## src/rtl/sdram_arbiter.sv

```systemverilog
// Registered one-grant-at-a-time SDRAM arbiter: real-time requesters beat batch
// requesters, with round-robin inside each class and sticky protocol/timeout flags.
module sdram_arbiter #(
    parameter int             N       = 5,
    parameter logic [N-1:0]   RT_MASK = 5'b11000,
    parameter int             AW      = 23,
    parameter int             DW      = 32,
    parameter int             TIMEOUT = 4096
) (
    input  logic              i_clk,
    input  logic              i_rst,
    input  logic [N-1:0]      req_read,
    input  logic [N-1:0]      req_write,
    input  logic [N*AW-1:0]   req_addr,
    input  logic [N*DW-1:0]   req_writedata,
    output logic [DW-1:0]     req_readdata,
    output logic [N-1:0]      req_finished,
    output logic [AW-1:0]     sdram_addr,
    output logic              sdram_read,
    output logic              sdram_write,
    output logic [DW-1:0]     sdram_writedata,
    input  logic [DW-1:0]     sdram_readdata,
    input  logic              sdram_finished,
    output logic [N-1:0]      o_grant,
    output logic              o_busy,
    output logic              o_proto_err,
    output logic              o_timeout
);

    localparam int PW = (N > 1) ? $clog2(N) : 1;
    localparam int CW = $clog2(TIMEOUT + 1);

    typedef enum logic {ST_IDLE, ST_BUSY} state_t;

    state_t          r_state;
    logic [PW-1:0]   r_ptr_rt;
    logic [PW-1:0]   r_ptr_batch;
    logic [CW-1:0]   r_cnt;
    logic [N-1:0]    r_grant;
    logic            r_busy;
    logic            r_read;
    logic            r_write;
    logic [AW-1:0]   r_addr;
    logic [DW-1:0]   r_wdata;
    logic            r_proto_err;
    logic            r_timeout;

    logic [N-1:0]    w_act;
    logic [N-1:0]    w_rt_req;
    logic [N-1:0]    w_batch_req;
    logic            w_use_rt;
    logic            w_valid;
    logic [PW-1:0]   w_win;
    logic [PW-1:0]   w_next_ptr;
    logic            w_done;

    // First set bit of cand scanning upward from ptr with wrap; the reverse loop
    // lets the lowest offset overwrite any later candidate.
    function automatic logic [PW-1:0] pick(input logic [N-1:0] cand, input logic [PW-1:0] ptr);
        int j;
        pick = '0;
        for (int k = N - 1; k >= 0; k--) begin
            j = int'(ptr) + k;
            if (j >= N) j = j - N;
            if (cand[j]) pick = PW'(j);
        end
    endfunction

    assign w_act       = req_read | req_write;
    assign w_rt_req    = w_act & RT_MASK;
    assign w_batch_req = w_act & ~RT_MASK;

    always_comb begin
        // NOTE: every always_comb output gets a default first so no latch is inferred.
        w_use_rt   = |w_rt_req;
        w_valid    = |w_act;
        w_win      = w_use_rt ? pick(w_rt_req, r_ptr_rt) : pick(w_batch_req, r_ptr_batch);
        w_next_ptr = (w_win == PW'(N - 1)) ? '0 : w_win + PW'(1);
    end

    assign w_done       = (r_state == ST_BUSY) && sdram_finished;
    assign req_finished = w_done ? r_grant : '0;
    assign req_readdata = w_done ? sdram_readdata : '0;

    always_ff @(posedge i_clk or negedge i_rst) begin
        if (!i_rst) begin
            r_state     <= ST_IDLE;
            r_ptr_rt    <= '0;
            r_ptr_batch <= '0;
            r_cnt       <= '0;
            r_grant     <= '0;
            r_busy      <= 1'b0;
            r_read      <= 1'b0;
            r_write     <= 1'b0;
            r_addr      <= '0;
            r_wdata     <= '0;
            r_proto_err <= 1'b0;
            r_timeout   <= 1'b0;
        end else begin
            // NOTE: sequential state uses non-blocking assignments so every register samples pre-edge values.
            case (r_state)
                ST_IDLE: begin
                    if (w_valid) begin
                        r_grant        <= '0;
                        r_grant[w_win] <= 1'b1;
                        r_busy         <= 1'b1;
                        r_addr         <= req_addr[w_win*AW +: AW];
                        r_wdata        <= req_writedata[w_win*DW +: DW];
                        r_write        <= req_write[w_win];
                        r_read         <= ~req_write[w_win];
                        if (req_read[w_win] && req_write[w_win]) r_proto_err <= 1'b1;
                        if (w_use_rt) r_ptr_rt    <= w_next_ptr;
                        else          r_ptr_batch <= w_next_ptr;
                        r_cnt          <= '0;
                        r_state        <= ST_BUSY;
                    end
                end
                ST_BUSY: begin
                    if (sdram_finished) begin
                        r_grant <= '0;
                        r_busy  <= 1'b0;
                        r_read  <= 1'b0;
                        r_write <= 1'b0;
                        r_cnt   <= '0;
                        r_state <= ST_IDLE;
                    end else begin
                        // Saturate so a stuck transaction cannot wrap the counter.
                        if (r_cnt != CW'(TIMEOUT)) r_cnt <= r_cnt + CW'(1);
                        if (r_cnt == CW'(TIMEOUT - 1)) r_timeout <= 1'b1;
                    end
                end
                default: r_state <= ST_IDLE;
            endcase
        end
    end

    assign o_grant         = r_grant;
    assign o_busy          = r_busy;
    assign sdram_read      = r_read;
    assign sdram_write     = r_write;
    assign sdram_addr      = r_addr;
    assign sdram_writedata = r_wdata;
    assign o_proto_err     = r_proto_err;
    assign o_timeout       = r_timeout;

endmodule

```

## config.mk

```make
export PLATFORM = ihp-sg13g2
export DESIGN_NAME = sdram_arbiter
export DESIGN_NICKNAME = d
export VERILOG_FILES = /design/src/rtl/sdram_arbiter.sv
export SDC_FILE = /design/constraint.sdc
export NUM_CORES = 1
export LEC_CHECK = 0
export BUFFER_PORTS_ARGS = -buffer_cell sg13g2_buf_2
export CORE_MARGIN = 24
export CORE_UTILIZATION = 41
export CTS_CLUSTER_DIAMETER = 200
export DETAILED_ROUTE_END_ITERATION = 10
export PLACE_DENSITY_LB_ADDON = 0.12
export SYNTH_ARGS = -nofsm -noshare
export SYNTH_HDL_FRONTEND = slang
export SYNTH_SLANG_ARGS = --single-unit
```

## constraint.sdc

```tcl
create_clock -name i_clk -period 1.16 [get_ports i_clk]
set_input_delay 0 -clock i_clk [delete_from_list [all_inputs] [get_ports i_clk]]
set_output_delay 0 -clock i_clk [all_outputs]
set_load 0.02 [all_outputs]
```

==> summary.txt, run 1 <==
Status = finished, violations left
Violated checks = fanout limit, setup timing
Die H = 209 µm
Ratio of cells with drive above 1 in the final layout = 38.3%
WL final = 56.3 mm
Period utilisation layout = 130%
RSZ-0062 raised after global routing = true
Die area = 43700 µm²
Min Clock Period, post-route = 1.51 ns
Post-Syn Nets = 1042
Clock Root Buffer = buf_8
Register area = 4180 µm²
Inserted Clock Buffers = 17
Yosys cell types = 34
First-pass DRT Iterations = 5
First-pass GRT wire length = 75.8 mm
Critical path class = flop to flop
Worst vdd ir = 5.12 mV
WL Metal2 = 25.6 mm
Post-synthesis compound-gate area fraction = 14.0%
Routed wl Metal3 = 22.7 mm
Starting density of the core = 42.7%
Filler cells = 786
Die W = 209 µm
Crit. End Element = flop
Max-fanout violation count = 1
Core Util, Final = 83.6%
I/O Buffers = 421
Total track usage = 15.5%
Average wire per standard cell = 37.1 µm
Final routed DRC violation total = 0
PwrDens = 599 nW/µm²
XOR/XNOR share of the synthesized area = 1.36%
Leak Pwr = 527 nW
Metal4 wire length = 7.77 mm
Worst path arrival time = 1.68 ns
Finish-stage setup viols = 58
Synth Register Bits = 85
CP max FO = 7
Share of the yosys chip area belonging to registers = 39.1%
Largest net degree at the start of global routing = 17
Nets = 1823
Cell row count = 41
Max frequency = 662 MHz
Final GP Congestion = 0.639
Post-synthesis simple-gate area fraction = 28.0%
Later-pin clock latency in the skew report = 0.30 ns
Vias in the first global route = 9304
Vias/cell = 6.43
Setup Skew = 0.00889 ns
Antenna Nets Post-Route = 0
Main combinational cell family by area after synthesis = simple AND/OR/NAND/NOR gates
CTS H-Tree Depth = 4
Multi-input logic area = 5830 µm²
GR Overflow Total = 0
CTS sink count = 85
Min-delay worst type = input port to flop
Slew of the pin with the lowest slew margin = 0.236 ns
Clock Tree Buf Depth = 2
Synthesized area = 10600 µm²
Avg Synthesized Cell Area = 14.7 µm²
CP startpoint kind = flop
Antenna diodes = 0
Setup WS post-layout = -0.351 ns
Initial antenna violation count = 0
WP data required = 1.33 ns
Pins Over Slew Limit = 0
Worst relative slew slack = 90.6%
Multiplexer area fraction after synthesis = 9.54%
Post-Syn Instances = 722
Maxcap violations = 0
Final-report hold violation count = 0
Io pins = 422
Core Area = 24900 µm²
Hold WS = 0.0225 ns
Clock Pin Slew Worst Setup and Hold Paths = 0.03 ns
CTS tree = built
Yosys warning total = 1
Iteration-0 DRC Markers = 1089
Area Growth Syn to Fin = 95.7%
Routed vias = 9754
HPWL Detailed = 34.7 mm
Tap cell count = 0
## what timing repair did
action                                  4_1_cts  5_1_grt
pin swaps                                    12       45
endpoints found under the setup margin       74      101
gates cloned                                  0        0
setup buffers                                16       17
hold buffers                                203        3
hold endpoints to repair                     58        1
resized for setup                            29       64
## cells in the final DEF (no fill, tap or decap), types with 38 or more instances in the layout
cell type      synthesis  final
o21ai_1               72     72
dfrbpq_1              85     78
nor2_1                81     75
dlygate4sd3_1          0    206
buf_1                 22    104
nor3_1               114     97
a22oi_1               55     55
nand2_1               70     69
buf_2                 19    459
mux2_1                56     56
and2_1                41     40
buf_8                 11     38
## per-stage QoR
step                      instances  cell area (µm²)  power, W  setup TNS [ns]  setup WS (ns)
after floorplan                 722            10700   0.00646          -0.669        -0.0516
after global placement         1249            15700   0.00806          -11.01         -0.248
after detailed placement       1250            15700   0.00809          -13.30         -0.403
after CTS                      1500            20200    0.0118          -10.42         -0.236
after global routing           1516            20800    0.0128          -18.32         -0.391
final                          1516            20800    0.0125          -13.74         -0.351
## worst max-delay path, cell delays in order (launching register included)
cell      delay [ns]
dfrbpq_2        0.20
or4_1           0.21
a21o_1          0.12
nand3_1         0.06
a21oi_2         0.09
buf_8           0.11
buf_16          0.08
buf_16          0.08
buf_16          0.07
mux2_1          0.12
o21ai_1         0.14
nand2_1         0.10
## path summary, 6_finish.rpt
path                       cells after the start            from  slack [ns]                 end
setup reg to reg                              11  r_ptr_batch[2]       -0.35       sdram_addr[4]
max in group asynchronous                      4           i_rst        0.35  sdram_writedata[0]
hold / removal                                 4    req_addr[20]        0.02      sdram_addr[20]
hold reg to reg                                1       o_timeout        0.28           o_timeout
setup / recovery                              11  r_ptr_batch[2]       -0.35       sdram_addr[4]
min in group asynchronous                      2           i_rst        0.38       sdram_addr[3]
## logic make-up (layout without fill, tap and decap cells)
| kind of cell | after synthesis | count (layout) |
|---|---|---|
| xor+xnor | 10 | 10 |
| mux | 56 | 56 |
| buf+inv | 73 | 867 |
| simple gates | 350 | 350 |
| compound gates | 148 | 148 |
| flops | 85 | 85 |
## cell type report
cell class / count / share of cell area [%]
inverters: 9 / 0.244
flip-flops and latches: 85 / 20.0
clock inverters: 11 / 0.287
clock buffers: 21 / 3.74
repair buffers: 826 / 47.7
multi-input cells: 564 / 28.0
## report_power, final
| group | internal [W] | switching, W | total (W) |
|---|---|---|---|
| Clock | 0.00213 | 0.00105 | 0.00318 |
| Sequential | 0.00465 | 0.000242 | 0.00489 |
| Combinational | 0.00235 | 0.00206 | 0.00441 |
| Total | 0.00913 | 0.00335 | 0.0125 |
## per-layer routing
| metal | part of all wire [%] | track usage, % | up-vias |
|---|---|---|---|
| Metal1 | - | - | 4196 |
| Metal5 | 0.46 | 0 | - |
| Metal4 | 14 | 3.35 | 43 |
| Metal3 | 40 | 23.0 | 944 |
| Metal2 | 45 | 37.8 | 4571 |
## sequential cells by signal, indices dropped and copies added (netlist names)
| signal | cells |
|---|---|
| sdram_addr | 23 |
| r_cnt | 13 |
| o_timeout | 1 |
| o_busy | 1 |
| o_proto_err | 1 |
| r_ptr_batch | 3 |
| sdram_read | 1 |
| sdram_write | 1 |
| o_grant | 5 |
| sdram_writedata | 32 |
| r_state | 1 |
| r_ptr_rt | 3 |
## Yosys cell counts (all sizes together)
library cell / number / area, µm²
and4: 3 / 43.5
a221oi: 3 / 43.5
and3: 3 / 38.1
nand2: 71 / 519
nor2: 81 / 588
or2: 5 / 47.2
or3: 1 / 12.7
nand4: 5 / 54.4
buf: 64 / 797
nand2b: 5 / 45.4
nor3: 114 / 1030
dfrbpq: 85 / 4160
nor4: 3 / 43.5
a21o: 9 / 114
xnor2: 6 / 87.1
xor2: 4 / 58.1
o21ai: 72 / 653
nand3b: 1 / 12.7
nand3: 7 / 63.5
a22oi: 55 / 597
or4: 3 / 43.5
inv: 9 / 49.0
a21oi: 9 / 87.1
and2: 41 / 372
mux2: 56 / 1020
nor2b: 7 / 63.5
Power figures use the tool's default switching activity.
==> run 2: changes to the inputs <==
--- a/config.mk
+++ b/config.mk
@@ -6,8 +6,10 @@
 export NUM_CORES = 1
 export LEC_CHECK = 0
 export BUFFER_PORTS_ARGS = -buffer_cell sg13g2_buf_2
+export CELL_PAD_IN_SITES_DETAIL_PLACEMENT = 1
+export CELL_PAD_IN_SITES_GLOBAL_PLACEMENT = 2
 export CORE_MARGIN = 24
-export CORE_UTILIZATION = 41
+export CORE_UTILIZATION = 23
 export CTS_CLUSTER_DIAMETER = 200
 export DETAILED_ROUTE_END_ITERATION = 10
 export PLACE_DENSITY_LB_ADDON = 0.12
==> summary.txt, run 2 (same netlist as run 1, synthesis figures left out) <==
I/O Buffers = 421 (unchanged)
Total Power = 0.0122 W (-2.4%)
Filler cells = 3180 (+300%)
Routed vias = 8331 (-15%)
RSZ-0062 raised after global routing = true
Starting density of the core = 23.4% (-19 points)
Slowest CP cell = dfrbpq_2
Inserted Clock Buffers = 17 (unchanged)
Nets = 1848 (+1.4%)
Iteration-0 DRC Markers = 471 (-57%)
CTS H-Tree Depth = 4 (unchanged)
Cell row count = 56 (+37%)
Max frequency = 729 MHz (+10%)
Worst path cell trace = nand2_2 > buf_1 > a21o_1 > nand3_1 > a21oi_2 > buf_8 > buf_2 > mux2_1 > o21ai_1 > nand2_1
Metal4 wire length = 1.17 mm (-85%)
Tap cell count = 0 (unchanged)
WP data required = 1.34 ns (about the same)
Vias/cell = 5.42 (-16%)
Leak Pwr = 1600 nW (+200%)
Setup WS post-layout = -0.212 ns (+0.138 ns)
Post-DP Area = 15900 µm² (+0.76%)
Crit. End Element = flop
GR Overflow Total = 0 (unchanged)
Reg2reg setup slack = -0.21 ns (+0.14 ns)
Max-fanout violation count = 1 (unchanged)
Ratio of cells with drive above 1 in the final layout = 37.8% (-0.46 points)
Final-report hold violation count = 0 (unchanged)
Die W = 263 µm (+26%)
Place WS = -0.293 ns (+0.110 ns)
Final GP Congestion = 0.636 (-0.38%)
Pins Over Slew Limit = 0 (unchanged)
Io pins = 422 (unchanged)
Finish-stage setup viols = 59 (+1.7%)
Clock Pin Slew Worst Setup and Hold Paths = 0.03 ns (about the same)
Clock Tree Buf Depth = 2 (unchanged)
Critical path class = flop to flop
Status = finished, violations left
Die area = 69300 µm² (+58%)
Final routed DRC violation total = 0 (unchanged)
PwrDens = 577 nW/µm² (-3.6%)
Slew of the pin with the lowest slew margin = 0.258 ns (+0.0216 ns)
Min-delay worst type = input port to flop
Antenna diodes = 0 (unchanged)
Antenna Nets Post-Route = 0 (unchanged)
Core Area = 45500 µm² (+83%)
WL Metal2 = 29.2 mm (+14%)
CP max FO = 8 (+1)
Total track usage = 9.97% (-5.6 points)
Vias in the first global route = 9189 (-1.2%)
Average wire per standard cell = 35.1 µm (-5.5%)
Worst path max stage delay = 0.19 ns (-0.02 ns)
Fin area = 21100 µm² (+1.2%)
Commonest non-fill, non-tap cell in the layout = buf_2
Setup Skew = 0.00344 ns (-0.00545 ns)
Most frequent cells in the layout = buf_2, dlygate4sd3_1, buf_1
Worst path arrival time = 1.55 ns (-0.13 ns)
HPWL Detailed = 40.9 mm (+18%)
Later-pin clock latency in the skew report = 0.30 ns (about the same)
Routed wl Metal3 = 23.6 mm (+3.9%)
First-pass DRT Iterations = 4 (-1)
First-pass GRT wire length = 75.6 mm (-0.30%)
CTS tree = built
CP startpoint kind = flop
Maxcap violations = 0 (unchanged)
Min Clock Period, post-route = 1.37 ns (-0.138 ns)
CTS sink count = 85 (unchanged)
Worst relative slew slack = 89.7% (-0.86 points)
WL final = 54.0 mm (-4.2%)
Clock Root Buffer = buf_8
Period utilisation layout = 118% (-12 points)
Largest net degree at the start of global routing = 17 (unchanged)
Area Growth Syn to Fin = 98.0%
Violated checks = fanout limit, setup timing
Max FFs per register = 32 (unchanged)
Initial antenna violation count = 0 (unchanged)
Worst vdd ir = 7.34 mV (+43%)
Die H = 263 µm (+26%)
## run 2: final cells by class
type | instances | area, µm² | area share [%]
Timing Repair Buffer | 851 | 10200 | 48.2
Multi-Input combinational cell | 564 | 5880 | 27.9
Sequential cell | 85 | 4180 | 19.8
Clock buffer | 17 | 749 | 3.55
Clock inverter | 11 | 59.9 | 0.284
Inverter | 9 | 49.0 | 0.232
## run 2: worst max-delay path: cells and delay by family (launching register included)
| kind | cells | cell delay, ns |
|---|---|---|
| buffers and inverters | 3 | 0.34 |
| and+or+nand+nor | 3 | 0.22 |
| DFF | 1 | 0.19 |
| muxes | 1 | 0.17 |
| AOI/OAI and AO/OA | 3 | 0.33 |
## run 2: path summary, 6_finish.rpt
| check | from | cells past startpoint | to |
|---|---|---|---|
| max in group asynchronous | i_rst | 4 | sdram_addr[6] |
| min in group asynchronous | i_rst | 2 | r_ptr_rt[0] |
| max | r_ptr_batch[1] | 10 | sdram_writedata[5] |
| min | req_writedata[61] | 5 | sdram_writedata[29] |
| min reg2reg | o_timeout | 1 | o_timeout |
| max reg2reg | r_ptr_batch[1] | 10 | sdram_writedata[5] |
## run 2: power by group
part	total (W)	internal [W]	switching, W
clock network	0.00313	0.00209	0.00104
logic	0.00419	0.00230	0.00189
registers	0.00484	0.00465	0.000199
## run 2: routing by layer
metal / GRT usage (%) / up-vias / part of all wire [%]
Metal1: - / 4247 / -
Metal2: 24.9 / 3955 / 54
Metal3: 15.8 / 129 / 44
Metal4: 0.212 / 0 / 2.2
Metal5: 0 / - / 0
## run 2: stage by stage
step	util, %	hold slack (ns)	TNS [ns]	cells
final	46.3	0.00888	-9.51	1537
after global routing	46.3	0.000193	-14.78	1537
after CTS	45.3	0.000141	-10.10	1522
after detailed placement	34.8	0.195	-14.28	1264
after global placement	34.8	0.193	-13.27	1263
after floorplan	-	0.0955	-0.669	722
## run 2: what timing repair did
action,4_1_cts,5_1_grt
gates resized for setup,36,48
hold buffers,219,0
endpoints found under the hold margin,55,0
endpoints found under the setup margin,91,75
setup buffers,11,17
pin swaps,34,54
gates cloned,0,0
==> run 3: changes to the inputs <==
--- a/config.mk
+++ b/config.mk
@@ -9,7 +9,7 @@
 export CELL_PAD_IN_SITES_DETAIL_PLACEMENT = 1
 export CELL_PAD_IN_SITES_GLOBAL_PLACEMENT = 2
 export CORE_MARGIN = 24
-export CORE_UTILIZATION = 23
+export CORE_UTILIZATION = 28
 export CTS_CLUSTER_DIAMETER = 200
 export DETAILED_ROUTE_END_ITERATION = 10
 export PLACE_DENSITY_LB_ADDON = 0.12
==> constraint.sdc (replaced) <==
create_clock -name i_clk -period 1.7 [get_ports i_clk]
set_input_delay 0 -clock i_clk [delete_from_list [all_inputs] [get_ports i_clk]]
set_output_delay 0 -clock i_clk [all_outputs]
set_load 0.02 [all_outputs]
==> summary.txt, run 3 (same netlist as run 1, synthesis figures left out) <==
Crit. End Element = flop
Max frequency = 597 MHz
Filler cells = 2589 (-19%)
Iteration-0 DRC Markers = 591 (+25%)
Violated checks = fanout limit
Worst path arrival time = 1.86 ns (+0.31 ns)
Average wire per standard cell = 35.7 µm (+1.8%)
Period utilisation layout = 98.6%
First-pass DRT Iterations = 4 (unchanged)
I/O Buffers = 421 (unchanged)
Core Area = 36800 µm² (-19%)
Most frequent cells in the layout = buf_2, dlygate4sd3_1, nor3_1
WP data required = 1.89 ns (+0.55 ns)
CP Buf/Inv Count = 6 (+3)
GR Overflow Total = 0 (unchanged)
Worst relative slew slack = 88.0% (-1.7 points)
First-pass GRT wire length = 72.3 mm (-4.3%)
Top Family by Delay on Critical Path = buffers and inverters
Die W = 243 µm (-7.7%)
Finish-stage setup viols = 0 (-100%)
CP max FO = 7 (-1)
Final GP Congestion = 0.612 (-3.8%)
Ratio of cells with drive above 1 in the final layout = 33.8% (-4.0 points)
PwrDens = 415 nW/µm² (-28%)
Starting density of the core = 28.9% (+5.5 points)
Clock Root Buffer = buf_8
Area Growth Syn to Fin = 74.6%
Clock Tree Buf Depth = 2 (unchanged)
Nets = 1726 (-6.6%)
Pins Over Slew Limit = 0 (unchanged)
Cell row count = 50 (-11%)
Net Sw Power = 0.00200 W (-36%)
CTS tree = built
Antenna diodes = 0 (unchanged)
Final-report hold violation count = 0 (unchanged)
WL final = 50.6 mm (-6.3%)
Worst vdd ir = 7.77 mV (+5.9%)
Non-filler cells, final = 1415 (-7.9%)
Maxcap violations = 0 (unchanged)
Core Util, Final = 50.5% (+4.2 points)
Clk pwr share = 27.5% (+1.8 points)
Die area = 59100 µm² (-15%)
Vias/cell = 5.70 (+5.1%)
CTS H-Tree Depth = 4 (unchanged)
Max-fanout violation count = 1 (unchanged)
Int Pwr = 0.00571 W (-37%)
Largest net degree at the start of global routing = 17 (unchanged)
Status = finished, violations left
Final routed DRC violation total = 0 (unchanged)
Io pins = 422 (unchanged)
Placed Instances = 1190 (-5.9%)
Clock Pin Slew Worst Setup and Hold Paths = 0.03 ns (about the same)
Initial antenna violation count = 0 (unchanged)
Leak Pwr = 1170 nW (-27%)
Vias in the first global route = 8802 (-4.2%)
Gate power share = 29.6% (-4.9 points)
Worst path max stage delay = 0.40 ns (+0.21 ns)
Setup Skew = 0.00826 ns (+0.00483 ns)
Critical path class = input port to flop
Multi-input logic area = 5650 µm² (-3.9%)
Slew of the pin with the lowest slew margin = 0.301 ns (+0.0436 ns)
CP startpoint kind = input port
Slowest CP cell = dlygate4sd3_1
Sequential fraction of design power = 42.8% (+3.0 points)
Commonest non-fill, non-tap cell in the layout = buf_2
Most used cell, CP = buf_2
Worst path cell trace = dlygate4sd3_1 > buf_2 > or4_2 > buf_2 > buf_2 > buf_2 > nor3_1 > nor3_1 > dlygate4sd3_1 > o21ai_1 > nand2_1
Inserted Clock Buffers = 17 (unchanged)
Routed vias = 8061 (-3.2%)
Min-delay worst type = input port to flop
Register area = 4170 µm² (-0.26%)
Switching share of power = 25.9% (+0.21 points)
Die H = 243 µm (-7.7%)
CTS sink count = 85 (unchanged)
Max FFs per register = 32 (unchanged)
Total track usage = 11.1% (+1.2 points)
Later-pin clock latency in the skew report = 0.30 ns (about the same)
Antenna Nets Post-Route = 0 (unchanged)
RSZ-0062 raised after global routing = true
Tap cell count = 0 (unchanged)
HPWL Detailed = 38.9 mm (-4.8%)
Min Clock Period, post-route = 1.68 ns
[run 3: cell count changes in the layout (fill, tap and decap cells not counted), sizes merged]
cell | previous run | this run
buf | 649 | 558
dlygate4sd3 | 219 | 188
[run 3: final cells by class]
cell class	instances	share of cell area [%]
clock inverter	11	0.322
clock buffer	17	4.03
inverter	9	0.263
timing repair buffer	729	42.6
multi-input combinational	564	30.4
sequential	85	22.4
[run 3: repair_timing]
item	CTS	global route
hold buffers	188	1
setup buffers	0	9
gates resized for setup	0	12
endpoints found under the hold margin	61	1
endpoints found under the setup margin	0	12
[run 3: layer usage]
layer,vias to the layer above,wire length (µm),GRT usage [%],part of all wire (%)
Metal4,0,1830,0.869,3.6
Metal3,165,21600,17.1,43
Metal2,3909,27100,27.7,54
Metal5,-,0,0,0
Metal1,3987,-,-,-
[run 3: power by group through the flow]
stage / Clock, W / Combinational (W) / Sequential [W]
after detailed placement: 0 / 0.00197 / 0.00332
after CTS: 0.00217 / 0.00225 / 0.00331
after global placement: 0 / 0.00197 / 0.00332
after floorplan: 0 / 0.000906 / 0.00349
final: 0.00213 / 0.00229 / 0.00331
after global routing: 0.00225 / 0.00248 / 0.00334
[run 3: path summary, 6_finish.rpt]
check                             startpoint             endpoint  slack [ns]  depth (start not counted)
max in group asynchronous              i_rst           o_grant[2]        0.83                          4
max                              req_read[3]       sdram_addr[19]        0.02                         11
min                        req_writedata[26]  sdram_writedata[26]       0.007                          4
min in group asynchronous              i_rst        sdram_addr[4]        0.33                          2
max reg2reg                      r_ptr_rt[1]       sdram_addr[13]        0.09                          9
min reg2reg                      r_ptr_rt[0]          r_ptr_rt[0]        0.28                          1
[run 3: stage by stage]
stage / worst slack (ns) / power [W] / hold slack, ns / cell area, µm² / setup TNS (ns)
2_1_floorplan: 0.463 / 0.00440 / 0.0955 / 10600 / 0
3_3_place_gp: 0.140 / 0.00528 / 0.190 / 14600 / 0
3_5_place_dp: 0.145 / 0.00530 / 0.193 / 14600 / 0
4_1_cts: 0.0184 / 0.00773 / 0.00179 / 18500 / 0
5_1_grt: -0.0314 / 0.00807 / 0.00162 / 18600 / -0.0694
6_report: 0.0240 / 0.00772 / 0.00720 / 18600 / 0
[run 3: worst register-to-register path, stage by stage, from the launching register on]
cell	delay, ns
dfrbpq_1	0.17
nor2_1	0.06
nand3_1	0.16
nor2b_1	0.14
o21ai_1	0.21
buf_2	0.19
nor3_1	0.06
dlygate4sd3_1	0.38
o21ai_1	0.06
nand2_1	0.07
